--- src/rtl/lc3_int_ctrl.sv ---
// Interrupt controller for lc3_control: edge-latched requests, fixed-priority arbitration
// against PSR priority, frozen vector/priority presentation until ack or withdrawal.
module lc3_int_ctrl #(
    parameter int                   NUM_SRC = 4,
    parameter logic [3*NUM_SRC-1:0] SRC_PRI = 12'b100_100_010_001,
    parameter logic [8*NUM_SRC-1:0] SRC_VEC = 32'h83828180
) (
    input  logic               clk,
    input  logic               rst,
    input  logic [NUM_SRC-1:0] irq,
    input  logic               irqEnWE,
    input  logic [NUM_SRC-1:0] irqEnWData,
    output logic [NUM_SRC-1:0] irqEn,
    output logic [NUM_SRC-1:0] pending,
    input  logic [2:0]         curPri,
    input  logic               intAck,
    output logic               INT,
    output logic [7:0]         INTV,
    output logic [2:0]         intPri
);
    localparam int SW = (NUM_SRC > 1) ? $clog2(NUM_SRC) : 1;

    typedef enum logic [1:0] {
        S_IDLE    = 2'd0,
        S_ASSERT  = 2'd1,
        S_SERVICE = 2'd2
    } state_t;

    state_t             r_state;
    state_t             w_state_nxt;
    logic [NUM_SRC-1:0] r_irq_d;
    logic [NUM_SRC-1:0] r_pend;
    logic [NUM_SRC-1:0] r_en;
    logic [SW-1:0]      r_src;
    logic [7:0]         r_vec;
    logic [2:0]         r_pri;

    logic [NUM_SRC-1:0] w_rise;
    logic [NUM_SRC-1:0] w_cand;
    logic [NUM_SRC-1:0] w_clr_vec;
    logic               w_win_vld;
    logic [SW-1:0]      w_win_src;
    logic [2:0]         w_win_pri;
    logic               w_int;
    logic               w_ack_clr;
    logic               w_latch;

    assign w_rise = irq & ~r_irq_d;

    // Strictly-greater compare while scanning upward keeps the lowest index on ties.
    always_comb begin
        w_cand    = '0;
        w_win_vld = 1'b0;
        w_win_src = '0;
        w_win_pri = 3'd0;
        for (int i = 0; i < NUM_SRC; i++) begin
            w_cand[i] = r_pend[i] & r_en[i] & (SRC_PRI[3*i +: 3] > curPri);
            if (w_cand[i] && (SRC_PRI[3*i +: 3] > w_win_pri)) begin
                w_win_vld = 1'b1;
                w_win_src = SW'(i);
                w_win_pri = SRC_PRI[3*i +: 3];
            end
        end
    end

    always_comb begin
        w_state_nxt = r_state;
        w_int       = 1'b0;
        w_ack_clr   = 1'b0;
        w_latch     = 1'b0;
        case (r_state)
            S_IDLE: begin
                if (w_win_vld) begin
                    w_latch     = 1'b1;
                    w_state_nxt = S_ASSERT;
                end
            end
            S_ASSERT: begin
                w_int = r_en[r_src] & (r_pri > curPri);
                if (intAck) begin
                    w_ack_clr   = 1'b1;
                    w_state_nxt = S_SERVICE;
                end else if (!w_int) begin
                    w_state_nxt = S_IDLE;
                end
            end
            S_SERVICE: w_state_nxt = S_IDLE;
            default:   w_state_nxt = S_IDLE;
        endcase
    end

    assign w_clr_vec = w_ack_clr ? (NUM_SRC'(1) << r_src) : '0;

    always_ff @(posedge clk) begin
        if (!rst) begin
            r_state <= S_IDLE;
            r_irq_d <= '0;
            r_pend  <= '0;
            r_en    <= '0;
            r_src   <= '0;
            r_vec   <= 8'd0;
            r_pri   <= 3'd0;
        end else begin
            r_state <= w_state_nxt;
            r_irq_d <= irq;
            // A fresh rise on the acked source survives the clear.
            r_pend  <= (r_pend & ~w_clr_vec) | w_rise;
            if (irqEnWE) begin
                r_en <= irqEnWData;
            end
            if (w_latch) begin
                r_src <= w_win_src;
                r_vec <= SRC_VEC[8*w_win_src +: 8];
                r_pri <= w_win_pri;
            end
        end
    end

    assign INT     = w_int & rst;
    assign INTV    = r_vec;
    assign intPri  = r_pri;
    assign irqEn   = r_en;
    assign pending = r_pend;
endmodule

--- config.mk ---
export PLATFORM = ihp-sg13g2
export DESIGN_NAME = lc3_int_ctrl
export DESIGN_NICKNAME = d
export VERILOG_FILES = /design/src/rtl/lc3_int_ctrl.sv
export SDC_FILE = /design/constraint.sdc
export NUM_CORES = 1
export LEC_CHECK = 0
export ABC_AREA = 0
export BUFFER_PORTS_ARGS = -buffer_cell sg13g2_buf_2
export CORE_MARGIN = 22
export CORE_UTILIZATION = 45
export DETAILED_ROUTE_END_ITERATION = 12
export MAX_ROUTING_LAYER = Metal4
export PLACE_DENSITY = 0.81
export SYNTH_ARGS = -nofsm -noshare
export SYNTH_HDL_FRONTEND = slang
export SYNTH_SLANG_ARGS = --single-unit
export TNS_END_PERCENT = 1
--- constraint.sdc ---
create_clock -name clk -period 0.9 [get_ports clk]
set_input_delay 0.045 -clock clk [delete_from_list [all_inputs] [get_ports clk]]
set_output_delay 0.045 -clock clk [all_outputs]
set_load 0.01 [all_outputs]
* After elaboration in Yosys (flattened, before gate mapping)
Index checks and enable logic that the tools add are counted.
** Operators by class
- Magnitude comparators :: 8
- Equal/unequal tests :: 3
- Shift operators :: 2
- Muxes and demuxes :: 23
- Bitwise gates (word level) :: 15
- Reduce and logical (&&, ||, !) cells :: 5
** Operators by type and width (number)
- variable part select 32 x 6 -> 8 bit (first input constant) :: 1
- two-way mux 1 bit :: 12
- AND 1 bit :: 10
- two-way mux 2 bit :: 5
- > comparator 3 bit (first input constant) :: 3
- two-way mux 3 bit :: 3
- AND 4 bit :: 2
- inverter 4 bit :: 2
- > comparator 2 x 3 -> 1 bit (first input constant) :: 2
- two-way mux 4 bit :: 1
- bitwise OR 4 bit :: 1
- one-hot mux 2 bit (2 select lines) :: 1
- left shift 1 x 2 -> 4 bit (first input constant) :: 1
- > comparator 1 x 3 -> 1 bit (first input constant) :: 1
- > comparator 3 bit :: 1
- logical AND 1 bit :: 3
- < comparator 2 x 3 -> 1 bit (second input constant) :: 1
- inequality test 3 bit (second input constant) :: 1
- binary-select mux 1 bit (select 2 bit) :: 1
- equality test 2 x 1 -> 1 bit (second input constant) :: 1
- zero test 2 bit :: 1
- inequality test 2 bit (second input constant) :: 1
- AND reduction 2 bit :: 1
** Word-level totals
- Register bits after elaboration :: 27
- Output and inout port bits :: 20

* Logic depth before layout (Yosys ltp)
Gate-level depths: netlist (run 1).
- Depth after elaboration :: 14
- Gate-level depth with buffers :: 6
- Gate-level depth less buffers :: 5

* Least setup slack after synthesis (run 1)
No wires, ideal clock.
- Path type :: flip-flop to flip-flop
- From :: register r_pri[0] (netlist: intPri[0])
- To :: register r_state[0]
- Data arrival time :: 690 ps
- Path slack :: 82 ps
- Cell stages (with the launch flop) :: 6
- Buffers on the path :: 0
- Cell sequence :: dfrbpq_1 > nor2b_2 > a21oi_2 > a221oi_1 > o21ai_1 > o21ai_1
** On the way
- Cells in the longest elaborated chain, start to end :: 4
** RTL lines
- start: declaration :: line 36 : logic [2:0] r_pri;
- start signal: assignment :: line 114 : r_pri <= w_win_pri;
- > comparator 3 bit :: line 79 : w_int = r_en[r_src] & (r_pri > curPri);
- AND 1 bit :: line 79
- inequality test 3 bit (no line)
- AND reduction 2 bit (no line)
- end signal: assignment :: line 104 : r_state <= w_state_nxt;
- end: declaration :: line 29 : state_t r_state;
No other way between the ends.
A chain may end at the register's enable or synchronous reset.

* Final worst setup path (run 1)
- From :: register r_pri[1] (netlist: intPri[1])
- To :: output port INT
** On the way
- Cells in the longest elaborated chain, start to end :: 4
** RTL lines
- > comparator 3 bit :: line 79
- AND 1 bit :: line 79
- two-way mux 1 bit :: line 71 : case (r_state)
- AND 1 bit :: line 119 : assign INT = w_int & rst;
- end: declaration :: line 17 : output logic INT,
No other way between the ends.

==> results by group, run 1 <==
Route
  • Wire length per cell after detailed routing: 22.33 um
  • Initial DRT Pass Iterations: 4
  • Number of vias per cell after detailed routing: 5.183
  • Detailed Route Iter0 Violations: 65
  • Detail Route Metal4 WL: 112 um
  • Antenna-violating nets left: 0
  • Metal3 WL: 1626 um
  • Post-route DRC: 0
  • Total wire length: 3773 um
  • Length of routed wiring on Metal2: 2034 um
  • Count of vias placed by the detailed router: 876

Hold path
  • Worst Hold Depth: 2
  • Hold path endpoint: r_irq_d[1]
  • Type of the tightest min-delay check: primary input to flop
  • Launch instance of the worst min-delay path: irq[1]

Floorplanning
  • Initial Util: 46.37%
  • Number of core rows: 16
  • Die boundary width: 106.1 um
  • Die Outline Area: 11260 um2
  • Well-Tap Cells: 0
  • Core Box Area: 3745 um2
  • Number of top-level pins: 35
  • Die Y-Extent: 106.1 um

Synthesis
  • Warnings from Yosys: 1
  • Number of distinct library cells after synthesis: 22
  • Fraction of synthesized cell area taken by the top area cell type: 53.61%
  • Post-synthesis area per instance: 15.79 um2
  • Area contributors post-synth: sg13g2_dfrbpq_1, sg13g2_a21oi_1, sg13g2_nand2_1
  • Synthesized flop and latch total: 19
  • Number of standard cells after synthesis: 110
  • Sequential share of the synthesized area: 53.61%
  • Synth area leader: sg13g2_dfrbpq_1
  • Synthesized cell area: 1736 um2

STA
  • Pins over their fanout limit: 0
  • Final setup violating endpoints: 2
  • Max Clock Skew: 0.005932 ns
  • Actual transition at the worst max-transition pin: 0.2153 ns
  • Count of final max-slew check failures: 0
  • Minimum setup slack in the final design: -0.1121 ns
  • Tightest slew margin relative to the limit: 91.41%
  • Setup repair after global routing missed its margin: true
  • Final hold vios: 0
  • Worst Hold Margin: 0.01806 ns
  • Achievable clock frequency: 988.1 MHz
  • Final period util: 112.5%
  • Minimum clock period after layout: 1.012 ns

GRT
  • Total grt overflow: 0
  • Number of global-route vias before repair: 910
  • Total track usage: 6.919%
  • First-pass GRT wire length: 5716 um
  • Pin count of the biggest net entering global routing: 9
  • Number of antenna violations at the first check in global routing: 0

Place
  • Final weighted congestion in routability-driven placement: 0.6668
  • HPWL after DPL: 3059 um
  • Worst-case setup slack after placement: 0.02131 ns
  • Number of buffers added on ports: 29

Clock tree
  • CTS buffer count: 5
  • H-tree levels: 2
  • Clk Latency, worst-skew pair: 0.19 ns
  • Clk sink count: 19
  • Clock Tree Root: sg13g2_buf_2
  • Clock transition time at the flip-flop clock pins of the worst setup and hold paths: 0.06 ns
  • CTS tree: built
  • Maximum buffer depth of the clock tree: 2

Finish
  • Number of nets in the layout: 185
  • Area growth, synth to finish: 30.62%
  • Diode count: 0
  • Fraction of layout instances using a drive strength above 1: 25.44%

Power
  • Fraction of power consumed by combinational cells: 9.0%
  • Relative contribution of sequential cells to total power: 73.1%
  • IR Drop Worst-Case VDD: 0.01128 V
  • Static Leakage: 0.1027 uW
  • Net switching power figure: 278.4 uW
  • Clock power frac: 17.9%
  • Design internal power: 1357 uW
  • Sw Share: 17.02%
  • Areal power density over the cells: 721.3 nW/um2

Critical path
  • Reg2reg start: intPri[0]
  • Path type of the worst setup path: flop to output port
  • Depth of the worst register-to-register path: 7
  • Startpoint kind of the worst setup timing path: flop
  • Crit. End Element: output port
  • Data arrival time of the critical path: 0.97 ns
  • Capture instance of the worst register-to-register path: r_state[0]
  • CP Data Required Time: 0.85 ns
  • R2R setup slack: -0.08 ns
  • Crit path max fanout: 4

Outcome
  • Status: finished with violations
  • Violated checks: negative setup slack

Flow run
  • Reported max-cap violation count: 0
## layer usage
metal / vias up / part of all wire (%) / track usage [%]
Metal4: 0 / 3.0 / 0.3573
Metal2: 380 / 54 / 12.91
Metal1: 474 / - / -
Metal5: - / 0 / -
Metal3: 22 / 43 / 7.340
## area by class of cell
cell class,instances,area [um2]
clock buffer,5,45.36
clock inverter,1,5.443
fill,205,1477
inverter,6,32.66
multi-input combinational,75,711.2
sequential,19,936.2
tie,24,174.2
timing repair buffer,39,362.9
## critical path, cell delays in order (launching register included)
cell and delay (ns):
sg13g2_dfrbpq_2 0.20, sg13g2_nand2b_1 0.11, sg13g2_a21oi_2 0.09, sg13g2_a221oi_1 0.09, sg13g2_o21ai_1 0.14, sg13g2_inv_1 0.06, sg13g2_buf_2 0.09
## power groups by stage
stage,Combinational (uW),Sequential [uW],Clock [uW]
6_report,148,1200,293
3_3_place_gp,131,1210,0
5_1_grt,163,1200,340
3_5_place_dp,136,1210,0
4_1_cts,140,1190,304
2_1_floorplan,66.1,1210,0
## layout by cell type, fill, tap and decap left out, types with 5 or more instances in the layout
master | netlist | routed
sg13g2_nand2b_1 | 9 | 9
sg13g2_nand2_1 | 12 | 12
sg13g2_o21ai_1 | 7 | 7
sg13g2_dfrbpq_1 | 19 | 16
sg13g2_tiehi | 1 | 19
sg13g2_buf_2 | 0 | 34
sg13g2_and2_1 | 7 | 7
sg13g2_buf_1 | 7 | 7
sg13g2_tielo | 1 | 5
sg13g2_inv_1 | 6 | 7
sg13g2_a21oi_1 | 12 | 12
## cells in the mapped netlist
library cell and instances:
sg13g2_a21oi_1 12, sg13g2_a21oi_2 2, sg13g2_a221oi_1 2, sg13g2_a22oi_1 4
sg13g2_and2_1 7, sg13g2_buf_1 7, sg13g2_buf_4 1, sg13g2_dfrbpq_1 19
sg13g2_inv_1 6, sg13g2_nand2_1 12, sg13g2_nand2b_1 9, sg13g2_nand3_1 2
sg13g2_nand4_1 2, sg13g2_nor2_1 4, sg13g2_nor2b_1 6, sg13g2_nor2b_2 1
sg13g2_nor3_1 3, sg13g2_nor4_1 1, sg13g2_o21ai_1 7, sg13g2_or3_1 1
sg13g2_tiehi 1, sg13g2_tielo 1
## sequential cells by signal, indices dropped and copies added (netlist names)
register	flops
pending	4
irqEn	4
r_src	1
r_irq_d	4
r_state	2
INTV	2
intPri	2
## cells by family (layout without fill, tap and decap cells)
logic type             count (synthesis)  after routing  share of synthesized area [%]
AO/OA/AOI/OAI                         27             27                          15.77
buffers and inverters                 14             51                          5.643
flip-flops                            19             19                          53.61
other                                  2             24                         0.8360
AND/OR/NAND/NOR                       48             48                          24.14
## how the worst max path moves through the flow
stage          startpoint          to  slack, ns  cells past startpoint
6_report        intPri[1]         INT      -0.11                      6
5_1_grt         intPri[0]         INT      -0.22                      6
2_1_floorplan   intPri[0]  r_state[0]       0.08                      5
3_5_place_dp    intPri[1]  r_state[0]       0.02                      5
4_1_cts         intPri[0]         INT      -0.11                      6
3_3_place_gp     irqEn[0]    r_src[0]       0.06                      5
## metrics by stage
step,instances,utilization [%],total power (uW),cell area [um2],setup TNS (ns)
6_report,169,60.56,1636,2268,-0.1902
5_1_grt,169,60.56,1699,2268,-0.4133
4_1_cts,167,59.64,1639,2234,-0.1798
3_5_place_dp,157,56.69,1348,2123,0
3_3_place_gp,157,56.69,1341,2123,0
2_1_floorplan,132,-,1279,1896,0
## timing repair
item,CTS,global route
endpoints found under the setup margin,2,4
pin swaps,2,2
hold endpoints to repair,1,2
setup buffers,3,0
resized for setup,5,1
hold buffers,1,2
No activity file was read; power rests on OpenSTA's default activity.
==> run 2, diff against run 1 <==
==> constraint.sdc (replaced) <==
create_clock -name clk -period 0.9 [get_ports clk]
set_input_delay 0.045 -clock clk [delete_from_list [all_inputs] [get_ports clk]]
set_output_delay 0.045 -clock clk [all_outputs]
set_load 0.02 [all_outputs]
==> results by group, run 2 (synthesized netlist as in run 1, its figures left out) <==
Clock tree
  • Clk Latency, worst-skew pair: 0.19 ns (about the same)
  • CTS buffer count: 5 (unchanged)
  • Maximum buffer depth of the clock tree: 2 (unchanged)
  • Clk sink count: 19 (unchanged)
  • Clock transition time at the flip-flop clock pins of the worst setup and hold paths: 0.06 ns (about the same)
  • Clock Tree Root: sg13g2_buf_2
  • H-tree levels: 2 (unchanged)
  • CTS tree: built

STA
  • Minimum setup slack in the final design: -0.1309 ns (-0.01887 ns)
  • Minimum clock period after layout: 1.031 ns (+0.01887 ns)
  • Achievable clock frequency: 970.0 MHz (-1.8%)
  • Max Clock Skew: 0.002521 ns (-0.003411 ns)
  • Final hold vios: 0 (unchanged)
  • Count of final max-slew check failures: 0 (unchanged)
  • Final period util: 114.5% (+2.1 points)
  • Pins over their fanout limit: 0 (unchanged)
  • Setup repair after global routing missed its margin: true
  • Sum of negative setup slack: -0.2154 ns (-0.02520 ns)
  • Tightest slew margin relative to the limit: 91.42% (about the same)
  • Actual transition at the worst max-transition pin: 0.2152 ns (-0.00003409 ns)
  • Final setup violating endpoints: 2 (unchanged)

Flow run
  • Reported max-cap violation count: 0 (unchanged)

Power
  • IR Drop Worst-Case VDD: 0.007312 V (-35%)
  • Static Leakage: 0.1016 uW (-1.1%)
  • Areal power density over the cells: 714.6 nW/um2 (-0.94%)

Critical path
  • CP Data Required Time: 0.85 ns (about the same)
  • R2R setup slack: -0.08 ns (about the same)
  • Crit. End Element: output port
  • Crit path max fanout: 2 (-2)
  • Data arrival time of the critical path: 0.99 ns (+0.02 ns)
  • Capture instance of the worst register-to-register path: r_state[0]
  • Startpoint kind of the worst setup timing path: flop
  • Depth of the worst register-to-register path: 7 (unchanged)
  • Path type of the worst setup path: flop to output port
  • Reg2reg start: intPri[0]

Floorplanning
  • Die Outline Area: 11260 um2 (unchanged)
  • Die Y-Extent: 106.1 um (unchanged)
  • Die boundary width: 106.1 um (unchanged)
  • Initial Util: 46.37% (unchanged)
  • Number of top-level pins: 35 (unchanged)
  • Core Box Area: 3745 um2 (unchanged)
  • Number of core rows: 16 (unchanged)
  • Well-Tap Cells: 0 (unchanged)

GRT
  • Total track usage: 7.052% (+0.13 points)
  • First-pass GRT wire length: 5868 um (+2.7%)
  • Total grt overflow: 0 (unchanged)
  • Number of global-route vias before repair: 910 (unchanged)
  • Pin count of the biggest net entering global routing: 9 (unchanged)
  • Number of antenna violations at the first check in global routing: 0 (unchanged)

Outcome
  • Violated checks: negative setup slack
  • Status: finished with violations

Finish
  • Number of nets in the layout: 188 (+1.6%)
  • Fraction of layout instances using a drive strength above 1: 25.00% (-0.44 points)
  • Most frequent standard cell in the layout excluding fill and tap cells: sg13g2_buf_2
  • Diode count: 0 (unchanged)
  • Area growth, synth to finish: 33.23%
  • Most frequent cells in the layout: sg13g2_buf_2, sg13g2_tiehi, sg13g2_dfrbpq_1

Route
  • Count of vias placed by the detailed router: 887 (+1.3%)
  • Number of vias per cell after detailed routing: 5.157 (-0.51%)
  • Post-route DRC: 0 (unchanged)
  • Antenna-violating nets left: 0 (unchanged)
  • Initial DRT Pass Iterations: 4 (unchanged)
  • Length of routed wiring on Metal2: 2111 um (+3.8%)
  • Wire length per cell after detailed routing: 22.56 um (+1.0%)
  • Detail Route Metal4 WL: 57 um (-49%)
  • Detailed Route Iter0 Violations: 66 (+1.5%)
  • Metal3 WL: 1712 um (+5.3%)
  • Total wire length: 3880 um (+2.8%)

Hold path
  • Type of the tightest min-delay check: primary input to flop
  • Launch instance of the worst min-delay path: irqEnWData[0]
  • Hold path endpoint: irqEn[0]
  • Worst Hold Depth: 3 (+1)

Place
  • Worst-case setup slack after placement: 0.006754 ns (-0.01456 ns)
  • HPWL after DPL: 3095 um (+1.2%)
  • Number of buffers added on ports: 29 (unchanged)
  • Final weighted congestion in routability-driven placement: 0.6668 (unchanged)
-- run 2: changes by cell type in the layout (fill, tap and decap cells not counted), sizes merged --
cell,delta
buf,+2
dlygate4sd3,+1
-- run 2: how the worst max path moves through the flow --
stage / from / endpoint / slack (ns) / cells past startpoint
floorplan: intPri[0] / r_state[0] / 0.04 / 5
global placement: r_state[0] / pending[3] / 0.06 / 4
detailed placement: intPri[0] / r_state[0] / 0.007 / 5
CTS: intPri[0] / INT / -0.13 / 6
global route: intPri[0] / INT / -0.23 / 6
finish: intPri[0] / INT / -0.13 / 6
-- run 2: per-layer routing --
layer   global-route usage [%]  share of wire (%)  vias to the layer above
Metal1                       -                  -                      480
Metal2                   13.71                 54                      397
Metal4                       0                1.5                        0
Metal3                   7.340                 44                       10
Metal5                       -                  0                        -
-- run 2: final cells by class --
| class | count | area [um2] |
|---|---|---|
| multi-input combinational | 75 | 711.2 |
| timing repair buffer | 42 | 410.1 |
| inverter | 6 | 32.66 |
| clock inverter | 1 | 5.443 |
| tie | 24 | 174.2 |
| clock buffer | 5 | 45.36 |
| fill | 201 | 1432 |
| sequential | 19 | 934.4 |
-- run 2: stage by stage --
stage	area, um2	std cells	power (uW)	utilization (%)	hold slack, ns
4_1_cts	2252	168	1649	60.13	0.003020
6_report	2313	172	1653	61.77	0.01167
2_1_floorplan	1896	132	1293	-	0.1259
3_3_place_gp	2123	157	1356	56.69	0.2047
5_1_grt	2313	172	1718	61.77	0.001500
3_5_place_dp	2123	157	1362	56.69	0.2067
-- run 2: where the power goes --
part | internal [uW] | switching (uW)
registers | 1180 | 18.2
logic | 69.8 | 95.7
clock network | 114 | 180
-- run 2: what timing repair did --
item	in CTS	in global routing
resized for setup	5	2
hold buffers	1	3
pin swaps	3	3
endpoints found under the hold margin	1	3
setup endpoints to repair	2	7
setup buffers	4	1
-- run 2: critical path, stage by stage (launching register included) --
cell	delay [ns]
sg13g2_dfrbpq_2	0.19
sg13g2_nor2b_2	0.11
sg13g2_a21oi_2	0.07
sg13g2_a221oi_1	0.18
sg13g2_o21ai_1	0.10
sg13g2_inv_1	0.06
sg13g2_buf_8	0.08
==> run 3, diff against run 2 <==
--- a/config.mk
+++ b/config.mk
@@ -15,4 +15,3 @@
 export SYNTH_ARGS = -nofsm -noshare
 export SYNTH_HDL_FRONTEND = slang
 export SYNTH_SLANG_ARGS = --single-unit
-export TNS_END_PERCENT = 1
==> results by group, run 3 (synthesized netlist as in run 1, its figures left out) <==
Outcome
  • Status: finished with violations
  • Violated checks: negative setup slack

Floorplanning
  • Number of core rows: 16 (unchanged)
  • Die boundary width: 106.1 um (unchanged)
  • Die Outline Area: 11260 um2 (unchanged)
  • Core Box Area: 3745 um2 (unchanged)
  • Initial Util: 46.37% (unchanged)
  • Number of top-level pins: 35 (unchanged)
  • Die Y-Extent: 106.1 um (unchanged)
  • Well-Tap Cells: 0 (unchanged)

Critical path
  • Startpoint kind of the worst setup timing path: flop
  • CP Data Required Time: 0.85 ns (about the same)
  • Data arrival time of the critical path: 0.99 ns (about the same)
  • Depth of the worst register-to-register path: 6 (-1)
  • Critical-path cell list: nor2b_2 -> a21oi_2 -> a221oi_1 -> o21ai_1 -> inv_1 -> buf_8
  • Count of cell instances traversed by the critical path: 6 (unchanged)
  • Sum of buffers and inverters on the critical path: 2 (unchanged)
  • Path type of the worst setup path: flop to output port
  • Gate family responsible for the most delay along the worst path: compound AO/OA/AOI/OAI gates
  • Worst-path cell with the longest stage delay: sg13g2_dfrbpq_2
  • Crit path max fanout: 2 (unchanged)
  • Crit-path max cell delay: 0.19 ns (about the same)
  • Crit. End Element: output port

GRT
  • Number of antenna violations at the first check in global routing: 0 (unchanged)
  • Number of global-route vias before repair: 913 (+0.33%)
  • Pin count of the biggest net entering global routing: 9 (unchanged)
  • Total grt overflow: 0 (unchanged)
  • Total track usage: 7.052% (unchanged)
  • First-pass GRT wire length: 5882 um (+0.24%)

Route
  • Detailed Route Iter0 Violations: 80 (+21%)
  • Total wire length: 3875 um (-0.13%)
  • Initial DRT Pass Iterations: 4 (unchanged)
  • Post-route DRC: 0 (unchanged)
  • Number of vias per cell after detailed routing: 5.205 (+0.92%)
  • Wire length per cell after detailed routing: 22.66 um (+0.46%)
  • Count of vias placed by the detailed router: 890 (+0.34%)
  • Antenna-violating nets left: 0 (unchanged)

STA
  • Final hold vios: 0 (unchanged)
  • Tightest slew margin relative to the limit: 91.56% (+0.15 points)
  • Final setup violating endpoints: 2 (unchanged)
  • Achievable clock frequency: 966.2 MHz (-0.40%)
  • Actual transition at the worst max-transition pin: 0.2116 ns (-0.003677 ns)
  • Sum of negative setup slack: -0.1676 ns (+0.04783 ns)
  • Pins over their fanout limit: 0 (unchanged)
  • Setup repair after global routing missed its margin: true
  • Minimum setup slack in the final design: -0.1350 ns (-0.004109 ns)
  • Final period util: 115.0% (+0.46 points)
  • Count of final max-slew check failures: 0 (unchanged)
  • Max Clock Skew: 0.002788 ns (+0.0002667 ns)
  • Minimum clock period after layout: 1.035 ns (+0.004109 ns)

Hold path
  • Type of the tightest min-delay check: primary input to flop
  • Worst Hold Depth: 3 (unchanged)

Clock tree
  • Clk Latency, worst-skew pair: 0.20 ns (about the same)
  • Clk sink count: 19 (unchanged)
  • CTS buffer count: 5 (unchanged)
  • Clock Tree Root: sg13g2_buf_2
  • H-tree levels: 2 (unchanged)
  • CTS tree: built
  • Clock transition time at the flip-flop clock pins of the worst setup and hold paths: 0.06 ns (about the same)
  • Maximum buffer depth of the clock tree: 2 (unchanged)

Finish
  • Most frequent standard cell in the layout excluding fill and tap cells: sg13g2_buf_2
  • Most frequent cells in the layout: sg13g2_buf_2, sg13g2_tiehi, sg13g2_dfrbpq_1
  • Diode count: 0 (unchanged)
  • Fraction of layout instances using a drive strength above 1: 25.73% (+0.73 points)
  • Number of nets in the layout: 187 (-0.53%)
  • Area growth, synth to finish: 32.92%

Power
  • IR Drop Worst-Case VDD: 0.005790 V (-21%)
  • Static Leakage: 0.1011 uW (-0.43%)
  • Areal power density over the cells: 717.1 nW/um2 (+0.35%)

Place
  • HPWL after DPL: 3095 um (unchanged)
  • Worst-case setup slack after placement: 0.006754 ns (unchanged)
  • Final weighted congestion in routability-driven placement: 0.6668 (unchanged)
  • Number of buffers added on ports: 29 (unchanged)

Flow run
  • Reported max-cap violation count: 0 (unchanged)
-- run 3: cell types whose count changed in the layout (fill, tap and decap cells not counted), sizes merged --
cell,delta
buf,-1
-- run 3: final timing paths --
kind | start | end | slack (ns)
setup / recovery | intPri[0] | INT | -0.14
hold reg to reg | r_irq_d[2] | pending[2] | 0.32
setup reg to reg | intPri[0] | r_state[0] | -0.03
hold / removal | irqEnWData[0] | irqEn[0] | 0.009
-- run 3: area by class of cell --
| class | count | area (um2) |
|---|---|---|
| tie | 24 | 174.2 |
| inverter | 6 | 32.66 |
| fill | 204 | 1437 |
| timing repair buffer | 41 | 402.8 |
| clock inverter | 1 | 5.443 |
| sequential | 19 | 936.2 |
| clock buffer | 5 | 45.36 |
| multi-input combinational | 75 | 711.2 |
-- run 3: report_power, final --
group	switching, uW	total, uW	internal (uW)
clock	181	295	114
combinational	95.4	165	69.8
sequential	18.1	1200	1180
-- run 3: tightest hold or removal path: stages --
cell and delay (ns):
sg13g2_buf_2 0.06, sg13g2_nand2_1 0.03, sg13g2_a21oi_1 0.05
-- run 3: layer usage --
layer / vias up / routed length (um) / GRT usage (%)
Metal5: - / 0 / -
Metal4: 0 / 72 / 0
Metal3: 12 / 1699 / 7.373
Metal2: 400 / 2103 / 13.67
Metal1: 478 / - / -
-- run 3: timing repair --
| action | 4_1_cts | 5_1_grt |
|---|---|---|
| hold buffers | 1 | 3 |
| endpoints found under the setup margin | 2 | 7 |
| setup buffers | 6 | 2 |
| gates resized for setup | 5 | 3 |
| pin swaps | 4 | 5 |
| endpoints found under the hold margin | 1 | 3 |
-- run 3: per-stage QoR --
step	area, um2	hold slack [ns]	utilization [%]	power, uW	std cells
global placement	2123	0.2047	56.69	1356	157
finish	2308	0.008567	61.63	1655	171
floorplan	1896	0.1259	-	1293	132
CTS	2244	0.003020	59.93	1649	167
detailed placement	2123	0.2067	56.69	1362	157
global route	2308	0.001392	61.63	1719	171
